$ cat config.mk
export PLATFORM = ihp-sg13g2
export DESIGN_NAME = countdown_ctrl_flat
export DESIGN_NICKNAME = d
export VERILOG_FILES = /design/src/rtl/countdown_pkg.sv /design/src/rtl/countdown_ctrl_if.sv /design/src/rtl/tick_gen.sv /design/src/rtl/countdown_ctrl.sv /design/src/flat_wrapper.sv
export SDC_FILE = /design/constraint.sdc
export NUM_CORES = 1
export LEC_CHECK = 0
export ABC_CLOCK_PERIOD_IN_PS = 1070
export BUFFER_PORTS_ARGS = -buffer_cell sg13g2_buf_2
export CAP_MARGIN = 30
export CORE_MARGIN = 35
export CORE_UTILIZATION = 50
export CTS_CLUSTER_DIAMETER = 150
export CTS_CLUSTER_SIZE = 6
export DETAILED_ROUTE_END_ITERATION = 16
export MAX_ROUTING_LAYER = Metal4
export PLACE_DENSITY = 0.77
export REMOVE_ABC_BUFFERS = 1
export SKIP_LAST_GASP = 1
export SYNTH_ARGS = -nofsm -noshare
export SYNTH_HDL_FRONTEND = slang
export SYNTH_SLANG_ARGS = --single-unit
$ cat constraint.sdc
create_clock -name clk -period 1.07 [get_ports clk]
set_input_delay 0.0535 -clock clk [delete_from_list [all_inputs] [get_ports clk]]
set_output_delay 0.0535 -clock clk [all_outputs]
set_load 0.02 [all_outputs]
$ cat src/rtl/countdown_pkg.sv
// Shared constants for the countdown controller: state codes, state width, default count width.
package countdown_pkg;

  localparam int unsigned STATE_W = 3;
  localparam int unsigned DEF_W   = 8;

  typedef logic [STATE_W-1:0] state_t;

  localparam state_t ST_IDLE    = 3'd0;
  localparam state_t ST_LOAD    = 3'd1;
  localparam state_t ST_RUN     = 3'd2;
  localparam state_t ST_PAUSED  = 3'd3;
  localparam state_t ST_EXPIRED = 3'd4;

endpackage

$ cat src/rtl/countdown_ctrl_if.sv
// Button, datapath and status signals between the countdown controller and its surroundings.
interface countdown_ctrl_if
  import countdown_pkg::*;
#(
  parameter int unsigned W = DEF_W
);
  logic               start_btn;
  logic               pause_btn;
  logic               clear_btn;
  logic [W-1:0]       preset;
  logic [W-1:0]       count;
  logic               tick_o;
  logic               load_o;
  logic               enable_o;
  logic               alarm_o;
  logic [STATE_W-1:0] state_o;

  modport master (
    output start_btn, pause_btn, clear_btn, preset, count,
    input  tick_o, load_o, enable_o, alarm_o, state_o
  );

  modport slave (
    input  start_btn, pause_btn, clear_btn, preset, count,
    output tick_o, load_o, enable_o, alarm_o, state_o
  );
endinterface

$ cat src/rtl/tick_gen.sv
// Free-running prescaler: one-clk tick each time the counter wraps from TICK_DIV-1 to 0.
module tick_gen #(
  parameter int unsigned TICK_DIV = 100000000
) (
  input  logic clk,
  input  logic rst_n,
  output logic tick
);
  localparam int unsigned CW   = $clog2(TICK_DIV);
  localparam logic [CW-1:0] LAST = CW'(TICK_DIV - 1);

  logic [CW-1:0] r_cnt;
  logic          r_tick;

  always_ff @(posedge clk or negedge rst_n) begin
    if (!rst_n) begin
      r_cnt  <= '0;
      r_tick <= 1'b0;
    end else begin
      r_cnt  <= (r_cnt == LAST) ? '0 : r_cnt + 1'b1;
      r_tick <= (r_cnt == LAST);
    end
  end

  assign tick = r_tick;
endmodule

$ cat src/rtl/countdown_ctrl.sv
// Countdown timer controller: button conditioning, run/pause/expire FSM and alarm hold timer.
module countdown_ctrl
  import countdown_pkg::*;
#(
  parameter int unsigned TICK_DIV    = 100000000,
  parameter int unsigned ALARM_TICKS = 10,
  parameter int unsigned W           = DEF_W
) (
  input logic             clk,
  input logic             rst_n,
  countdown_ctrl_if.slave bus
);
  localparam int unsigned   AW         = $clog2(ALARM_TICKS + 1);
  localparam logic [AW-1:0] ALARM_LAST = AW'(ALARM_TICKS - 1);

  logic          w_tick;
  logic [2:0]    w_btn;
  logic [2:0]    r_sync1, r_sync2, r_prev, r_armed, r_pulse;
  logic [1:0]    r_vld;
  state_t        r_state, w_next;
  logic [AW-1:0] r_alarm_cnt, w_alarm_next;
  logic          r_load, r_enable, r_alarm;
  logic          w_start, w_pause, w_clear;

  tick_gen #(.TICK_DIV(TICK_DIV)) u_tick (
    .clk  (clk),
    .rst_n(rst_n),
    .tick (w_tick)
  );

  assign w_btn = {bus.clear_btn, bus.pause_btn, bus.start_btn};

  // A button only arms once a genuine low has come through the synchronizer,
  // so a press held across reset release never yields a pulse.
  always_ff @(posedge clk or negedge rst_n) begin
    if (!rst_n) begin
      r_sync1 <= '0;
      r_sync2 <= '0;
      r_prev  <= '0;
      r_armed <= '0;
      r_pulse <= '0;
      r_vld   <= '0;
    end else begin
      r_sync1 <= w_btn;
      r_sync2 <= r_sync1;
      r_prev  <= r_sync2;
      r_vld   <= {r_vld[0], 1'b1};
      r_armed <= r_armed | ({3{r_vld[1]}} & ~r_sync2);
      r_pulse <= r_sync2 & ~r_prev & r_armed;
    end
  end

  assign w_start = r_pulse[0];
  assign w_pause = r_pulse[1];
  assign w_clear = r_pulse[2];

  always_comb begin
    w_next       = r_state;
    w_alarm_next = '0;
    case (r_state)
      ST_IDLE:   if (w_start) w_next = ST_LOAD;
      ST_LOAD:   if (w_tick)  w_next = ST_RUN;
      ST_RUN: begin
        if (w_start)               w_next = ST_LOAD;
        else if (w_pause)          w_next = ST_PAUSED;
        else if (bus.count == '0)  w_next = ST_EXPIRED;
      end
      ST_PAUSED: begin
        if (w_start)      w_next = ST_LOAD;
        else if (w_pause) w_next = ST_RUN;
      end
      ST_EXPIRED: begin
        if (w_start) begin
          w_next = ST_LOAD;
        end else begin
          w_alarm_next = r_alarm_cnt;
          if (w_tick) begin
            if (r_alarm_cnt == ALARM_LAST) begin
              w_next       = ST_IDLE;
              w_alarm_next = '0;
            end else begin
              w_alarm_next = r_alarm_cnt + 1'b1;
            end
          end
        end
      end
      default:   w_next = ST_IDLE;
    endcase
    if (w_clear) begin
      w_next       = ST_IDLE;
      w_alarm_next = '0;
    end
  end

  // Outputs are decoded from the next state so they register alongside r_state.
  always_ff @(posedge clk or negedge rst_n) begin
    if (!rst_n) begin
      r_state     <= ST_IDLE;
      r_alarm_cnt <= '0;
      r_load      <= 1'b0;
      r_enable    <= 1'b0;
      r_alarm     <= 1'b0;
    end else begin
      r_state     <= w_next;
      r_alarm_cnt <= w_alarm_next;
      r_load      <= (w_next == ST_LOAD);
      r_enable    <= (w_next == ST_RUN);
      r_alarm     <= (w_next == ST_EXPIRED);
    end
  end

  assign bus.tick_o   = w_tick;
  assign bus.load_o   = r_load;
  assign bus.enable_o = r_enable;
  assign bus.alarm_o  = r_alarm;
  assign bus.state_o  = r_state;
endmodule

$ cat src/flat_wrapper.sv
// flat-port wrapper written by rule: the top's interface ports become plain ports
module countdown_ctrl_flat import countdown_pkg::*;
#(
  parameter int unsigned TICK_DIV    = 100000000,
  parameter int unsigned ALARM_TICKS = 10,
  parameter int unsigned W           = DEF_W
)
  (clk, rst_n, bus_start_btn, bus_pause_btn, bus_clear_btn, bus_preset, bus_count, bus_tick_o, bus_load_o, bus_enable_o, bus_alarm_o, bus_state_o);
  countdown_ctrl_if #(.W(W)) bus_i ();
  input logic clk;
  input logic rst_n;
  input wire logic [$bits(bus_i.start_btn)-1:0] bus_start_btn;
  input wire logic [$bits(bus_i.pause_btn)-1:0] bus_pause_btn;
  input wire logic [$bits(bus_i.clear_btn)-1:0] bus_clear_btn;
  input wire logic [$bits(bus_i.preset)-1:0] bus_preset;
  input wire logic [$bits(bus_i.count)-1:0] bus_count;
  output wire logic [$bits(bus_i.tick_o)-1:0] bus_tick_o;
  output wire logic [$bits(bus_i.load_o)-1:0] bus_load_o;
  output wire logic [$bits(bus_i.enable_o)-1:0] bus_enable_o;
  output wire logic [$bits(bus_i.alarm_o)-1:0] bus_alarm_o;
  output wire logic [$bits(bus_i.state_o)-1:0] bus_state_o;
  assign bus_i.start_btn = bus_start_btn;
  assign bus_i.pause_btn = bus_pause_btn;
  assign bus_i.clear_btn = bus_clear_btn;
  assign bus_i.preset = bus_preset;
  assign bus_i.count = bus_count;
  assign bus_tick_o = bus_i.tick_o;
  assign bus_load_o = bus_i.load_o;
  assign bus_enable_o = bus_i.enable_o;
  assign bus_alarm_o = bus_i.alarm_o;
  assign bus_state_o = bus_i.state_o;
  countdown_ctrl #(.TICK_DIV(TICK_DIV), .ALARM_TICKS(ALARM_TICKS), .W(W)) u_core (.clk(clk), .rst_n(rst_n), .bus(bus_i));
endmodule
==> flow_metrics.env, run 1 <==
export IMPL_finalHoldViolCount=0
export IMPL_worst_slew_pin_slew_ns=0.225
export IMPL_cts_sinks=54
export IMPL_gr_total_overflow=0
export IMPL_hold_class="in -> async"
export IMPL_gp_congestion=0.685
export IMPL_taps=0
export IMPL_crit_buf_inv=0
export IMPL_period_share_pct=104
export IMPL_maxSlewHeadroom_pct=91.0
export IMPL_yosysMostFrequentCell="dfrbpq_1"
export IMPL_diodes=0
export IMPL_maxSlewViolCount=0
export IMPL_layout_nets=330
export IMPL_status="finished with violations"
export IMPL_synthCells=216
export IMPL_total_leakage_power_nw=203
export IMPL_antenna_found_initial=0
export IMPL_grt_pass1_wl_microns=10600
export IMPL_violations="negative setup slack"
export IMPL_fin_hold_ws_ns=0.0455
export IMPL_clkSlewWorstSetupHoldPaths_ns=0.05
export IMPL_dieArea_sq_um=26300
export IMPL_worst_slack_ns=-0.0387
export IMPL_grt_max_degree=9
export IMPL_first_pass_iters=4
export IMPL_wire_per_inst_microns=21.4
export IMPL_first_iter_violations=88
export IMPL_start_util_pct=53.2
export IMPL_path_cells="and4_2 -> and4_2 -> nand2_2 -> nor3_2 -> xor2_1"
export IMPL_io_pins=28
export IMPL_fmax_mhz=902
export IMPL_synthTopCellsByArea="dfrbpq_1 (62%), xnor2_1 (4.8%), nor2_1 (4.4%)"
export IMPL_post_synth_top_area_cell="dfrbpq_1"
export IMPL_die_x_microns=162
export IMPL_period_minus_slack_ns=1.11
export IMPL_yosysSeqAreaShare_pct=62.1
export IMPL_dpl_cell_area_sq_um=4790
export IMPL_drv_fanout=0
export IMPL_cpMostUsedCell="and4_2"
export IMPL_required_ns=1.18
export IMPL_setup_viol=9
export IMPL_cp_max_fo=8
export IMPL_finClkSkew_ns=0.00708
export IMPL_crit_family="simple AND/OR/NAND/NOR gates"
export IMPL_numCtsBuffers=9
export IMPL_rows=23
export IMPL_track_usage_pct=4.81
export IMPL_rsz0062_at_grt="true"
export IMPL_dp_hpwl_microns=4930
export IMPL_ir_drop_v=0.00470
export IMPL_fill_cells=392
export IMPL_crit_arrival_ns=1.21
export IMPL_ys_ff_latch=54
export IMPL_drc=0
export IMPL_vias=1810
export IMPL_ant_nets=0
export IMPL_avgSynthCellArea_sq_um=19.7
export IMPL_cpMaxStageDelayCell="and4_2"
export IMPL_ys_dominant_reg_cell="dfrbpq_1"
export IMPL_clockBufferDepth=2
export IMPL_drive_above_1_share_pct=19.1
export IMPL_port_buffers=19
export IMPL_cts_root_buf="buf_4"
export IMPL_startpoint_type="flop"
export IMPL_clkLatencyLatePin_ns=0.24
export IMPL_fin_cells=309
export IMPL_max_cap_violations=0
export IMPL_die_h_microns=162
export IMPL_yosys_top_cells_count="dfrbpq_1 (54), nor2_1 (26), inv_1 (15), nand3_1 (15), xnor2_1 (14)"
export IMPL_synth_top_area_share_pct=62.1
export IMPL_coreArea_sq_um=8010
export IMPL_slowest_delay_ns=0.24
export IMPL_worstSetupPathType="reg -> reg"
export IMPL_cp_end_kind="flop"
export IMPL_final_area_sq_um=5180
export IMPL_synth_warnings=1
export IMPL_ys_types=31
export IMPL_via_per_inst=5.86
export IMPL_cts_tree="done"
export IMPL_power_density_nw_per_um2=683
export IMPL_dp_cells=285
export IMPL_final_core_util_pct=64.7
export IMPL_areaGrowthSynthToFinish_pct=21.6
export IMPL_grt_pass1_vias=1812
export IMPL_wl_microns=6620
export IMPL_synthesis_area_sq_um=4260
export IMPL_h_tree_depth=3
-- power by group --
group          internal [mW]  total [mW]  switching, mW
clock                  0.315       0.708          0.393
sequential              2.72        2.73         0.0139
combinational         0.0414      0.0972         0.0557
-- through the flow --
stage	worst slack (ns)	total power [mW]	setup TNS, ns
final	-0.0387	3.54	-0.184
after global routing	-0.0881	3.64	-1.07
after CTS	-0.0405	3.57	-0.146
after detailed placement	-0.0830	2.86	-0.608
after global placement	-0.0573	2.85	-0.344
after floorplan	-0.0692	2.79	-0.822
-- metal layers --
metal	up-vias	wire length (microns)	part of all wire [%]	track usage, %
Metal4	0	160	2.4	0
Metal1	969	-	-	-
Metal5	-	0	0	-
Metal3	27	3050	46	5.66
Metal2	814	3410	52	8.54
-- worst reg2reg max path: stages, from the launching register on --
cell and delay (ns):
dfrbpq_2 0.19, and4_2 0.20, and4_2 0.24, nand2_2 0.11, nor3_2 0.11, xor2_1 0.12
-- registers in the layout, summed over array words and instances, names as in the netlist --
| name | flops |
|---|---|
| u_core.r_vld | 2 |
| u_core.bus.enable_o | 1 |
| u_core.r_armed | 3 |
| u_core.bus.state_o | 2 |
| u_core.bus.load_o | 1 |
| u_core.r_prev | 3 |
| u_core.u_tick.r_cnt | 27 |
| u_core.bus.alarm_o | 1 |
| u_core.r_sync1 | 3 |
| u_core.u_tick.tick | 1 |
| u_core.r_alarm_cnt | 4 |
| u_core.r_sync2 | 3 |
| u_core.r_pulse | 3 |
-- cell usage in the layout (no fill, tap or decap) --
cell type / netlist / layout
dfrbpq_1: 54 / 51
nand4_1: 8 / 8
buf_2: 1 / 24
o21ai_1: 4 / 4
inv_1: 15 / 17
xor2_1: 12 / 12
nand2_2: 1 / 1
nor2b_1: 1 / 1
dfrbpq_2: 0 / 3
and4_1: 2 / 1
and2_2: 1 / 1
buf_1: 1 / 55
dlygate4sd3_1: 0 / 3
or4_1: 1 / 1
nand2_1: 11 / 11
nor2_1: 26 / 18
a221oi_1: 1 / 1
nor3_1: 11 / 8
buf_8: 1 / 1
nand3b_1: 4 / 4
mux2_1: 1 / 1
nor2_2: 0 / 8
a21o_1: 3 / 3
a21oi_1: 6 / 6
nand3_1: 15 / 15
tiehi: 1 / 1
xnor2_1: 14 / 14
nor4_1: 9 / 5
buf_4: 0 / 11
and4_2: 1 / 2
and2_1: 5 / 5
or2_1: 2 / 2
nor4_2: 1 / 5
nand2b_1: 2 / 2
nor3_2: 0 / 3
and3_1: 1 / 1
-- cell families after synthesis --
kind of cell              count (synthesis)  share of synthesized area, %
and+or+nand+nor                         102                          22.2
buffers and inverters                    18                          2.85
AOI/OAI and AO/OA                        14                          3.36
xor gates and xnor gates                 26                          8.86
muxes                                     1                         0.426
DFF                                      54                          62.1
other                                     1                         0.170
-- final cells by class --
cell class	count	area (sq um)	area share, %
Tie cell	1	7.26	0.140
Timing Repair Buffer	85	719	13.9
Multi-Input combinational cell	143	1580	30.5
Clock inverter	2	10.9	0.210
Sequential cell	54	2650	51.2
Inverter	15	81.6	1.58
Clock buffer	9	131	2.52
-- worst paths after layout --
| kind | from | cells past startpoint | to | slack, ns |
|---|---|---|---|---|
| worst max-delay path | u_core.u_tick.r_cnt[0] | 5 | u_core.u_tick.r_cnt[19] | -0.04 |
| worst min-delay path | rst_n | 1 | u_core.u_tick.r_cnt[17] | 0.05 |
| worst max register to register | u_core.u_tick.r_cnt[0] | 5 | u_core.u_tick.r_cnt[19] | -0.04 |
| worst min register to register | u_core.r_sync1[2] | 0 | u_core.r_sync2[2] | 0.19 |
| max in group asynchronous | rst_n | 3 | u_core.r_vld[0] | 0.69 |
| min in group clk | bus_count[5] | 5 | u_core.bus.load_o | 0.13 |
-- repair_timing --
| item | 4_1_cts | 5_1_grt |
|---|---|---|
| resized for setup | 18 | 8 |
| hold buffers | 3 | 0 |
| endpoints found under the hold margin | 3 | 0 |
| endpoints found under the setup margin | 17 | 17 |
| setup buffers | 6 | 4 |
| pin swaps | 17 | 15 |
No activity file was read; power rests on OpenSTA's default activity.
==> run 2: changes to the inputs <==
RECOVER_POWER = 25   (was default)
==> run 2 against run 1 <==
  * The run still ends with negative setup slack unresolved
  * Register-to-register slack about the same
  * Combinational power fell by 2%
  * Worst hold slack better by 0.061 ns
  * Wire length about the same
  * Fmax is essentially flat
  * Critical path depth is the same
  * Via count up 0.28%
  * Sequential power about the same
  * Critical path type unchanged
  * Highest routed layer unchanged
==> flow_metrics.env, run 2 (synthesis results as in run 1) <==
export IMPL_cts_sinks=54
export IMPL_wl_microns=6620
export IMPL_vias=1815
export IMPL_drv_fanout=0
export IMPL_reg2regPathDepth=5
export IMPL_setup_viol=9
export IMPL_drc=0
export IMPL_r2r_start="u_core.u_tick.r_cnt[0]"
export IMPL_worst_slew_pin_slew_ns=0.223
export IMPL_antenna_found_initial=0
export IMPL_taps=0
export IMPL_worstSetupPathType="reg -> reg"
export IMPL_setup_worst_path_start="u_core.u_tick.r_cnt[0]"
export IMPL_largest_reg_flops=27
export IMPL_largest_register="u_core.u_tick.r_cnt"
export IMPL_gr_total_overflow=0
export IMPL_ant_nets=0
export IMPL_clkLatencyLatePin_ns=0.24
export IMPL_total_leakage_power_nw=203
export IMPL_layout_nets=330
export IMPL_cts_tree="done"
export IMPL_startpoint_type="flop"
export IMPL_cts_root_buf="buf_4"
export IMPL_clkSlewWorstSetupHoldPaths_ns=0.05
export IMPL_die_h_microns=162
export IMPL_grt_max_degree=9
export IMPL_coreArea_sq_um=8010
export IMPL_maxSlewHeadroom_pct=91.1
export IMPL_cp_end_kind="flop"
export IMPL_period_share_pct=104
export IMPL_layout_common_cells="buf_1 (57), dfrbpq_1 (51), buf_2 (23)"
export IMPL_metal3_length_microns=3050
export IMPL_gp_congestion=0.685
export IMPL_status="finished with violations"
export IMPL_grt_pass1_wl_microns=10600
export IMPL_clockBufferDepth=2
export IMPL_final_core_util_pct=64.6
export IMPL_metal2_length_microns=3350
export IMPL_maxSlewViolCount=0
export IMPL_wire_per_inst_microns=21.4
export IMPL_fin_cells=309
export IMPL_power_density_nw_per_um2=684
export IMPL_rsz0062_at_grt="true"
export IMPL_diodes=0
export IMPL_hold_class="in -> async"
export IMPL_drive_above_1_share_pct=18.4
export IMPL_io_pins=28
export IMPL_via_per_inst=5.87
export IMPL_port_buffers=19
export IMPL_route_metal4_wl_microns=224
export IMPL_violations="negative setup slack"
export IMPL_crit_arrival_ns=1.21
export IMPL_final_common_cell="buf_1"
export IMPL_die_x_microns=162
export IMPL_track_usage_pct=4.81
export IMPL_max_cap_violations=0
export IMPL_worst_slack_ns=-0.0384
export IMPL_cp_max_fo=8
export IMPL_first_iter_violations=83
export IMPL_start_util_pct=53.2
export IMPL_dieArea_sq_um=26300
export IMPL_ir_drop_v=0.00470
export IMPL_rows=23
export IMPL_rrSetupSlack_ns=-0.04
export IMPL_largest_registers="u_core.u_tick.r_cnt x27, u_core.r_alarm_cnt x4"
export IMPL_first_pass_iters=4
export IMPL_finalHoldViolCount=0
export IMPL_h_tree_depth=3
export IMPL_grt_pass1_vias=1812
export IMPL_areaGrowthSynthToFinish_pct=21.4
export IMPL_period_minus_slack_ns=1.11
export IMPL_finClkSkew_ns=0.00719
export IMPL_dp_cells=285
export IMPL_power_mw=3.54
export IMPL_dp_hpwl_microns=4930
export IMPL_numCtsBuffers=9
export IMPL_required_ns=1.18
export IMPL_fmax_mhz=902
export IMPL_r2r_end="u_core.u_tick.r_cnt[19]"
run 2: per-layer routing:
layer | share of wire (%) | track usage [%] | vias up
Metal1 | - | - | 969
Metal3 | 46 | 5.66 | 39
Metal5 | 0 | - | -
Metal4 | 3.4 | 0 | 0
Metal2 | 51 | 8.54 | 807
run 2: critical path: stages, from the launching register on:
cell and delay (ns):
dfrbpq_2 0.19, and4_2 0.20, and4_2 0.24, nand2_2 0.11, nor3_2 0.11, xor2_1 0.12
run 2: layout make-up:
class                           instances  area [sq um]
Fill cell                             391          2840
Sequential cell                        54          2650
Multi-Input combinational cell        143          1580
Timing Repair Buffer                   85           709
Clock buffer                            9           131
Inverter                               15          81.6
Clock inverter                          2          10.9
Tie cell                                1          7.26
run 2: repair_timing:
action                     CTS  global route
setup endpoints to repair   17            17
setup buffers                6             4
hold endpoints to repair     3             0
hold buffers                 3             0
gates resized for setup     18             8
pin swaps                   17            15
run 2: per-stage QoR:
| stage | TNS (ns) | hold slack, ns | worst slack [ns] | area, sq um |
|---|---|---|---|---|
| 5_1_grt | -1.07 | 0.109 | -0.0881 | 5170 |
| 6_report | -0.170 | 0.106 | -0.0384 | 5170 |
| 4_1_cts | -0.146 | 0.0383 | -0.0405 | 5120 |
| 3_5_place_dp | -0.608 | 0.146 | -0.0830 | 4790 |
| 3_3_place_gp | -0.344 | 0.146 | -0.0573 | 4790 |
| 2_1_floorplan | -0.822 | 0.0857 | -0.0692 | 4220 |
run 2: worst max path at each step:
stage / to / slack (ns) / cells after the start
floorplan: u_core.u_tick.r_cnt[26] / -0.07 / 5
global placement: u_core.u_tick.r_cnt[25] / -0.06 / 5
detailed placement: u_core.u_tick.r_cnt[19] / -0.08 / 7
CTS: u_core.u_tick.r_cnt[15] / -0.04 / 6
global route: u_core.u_tick.r_cnt[19] / -0.09 / 5
finish: u_core.u_tick.r_cnt[19] / -0.04 / 5
run 2: power by group:
part           internal (mW)  total (mW)  switching [mW]
Clock                  0.315       0.708           0.393
Combinational         0.0397      0.0953          0.0556
Sequential              2.72        2.73          0.0139
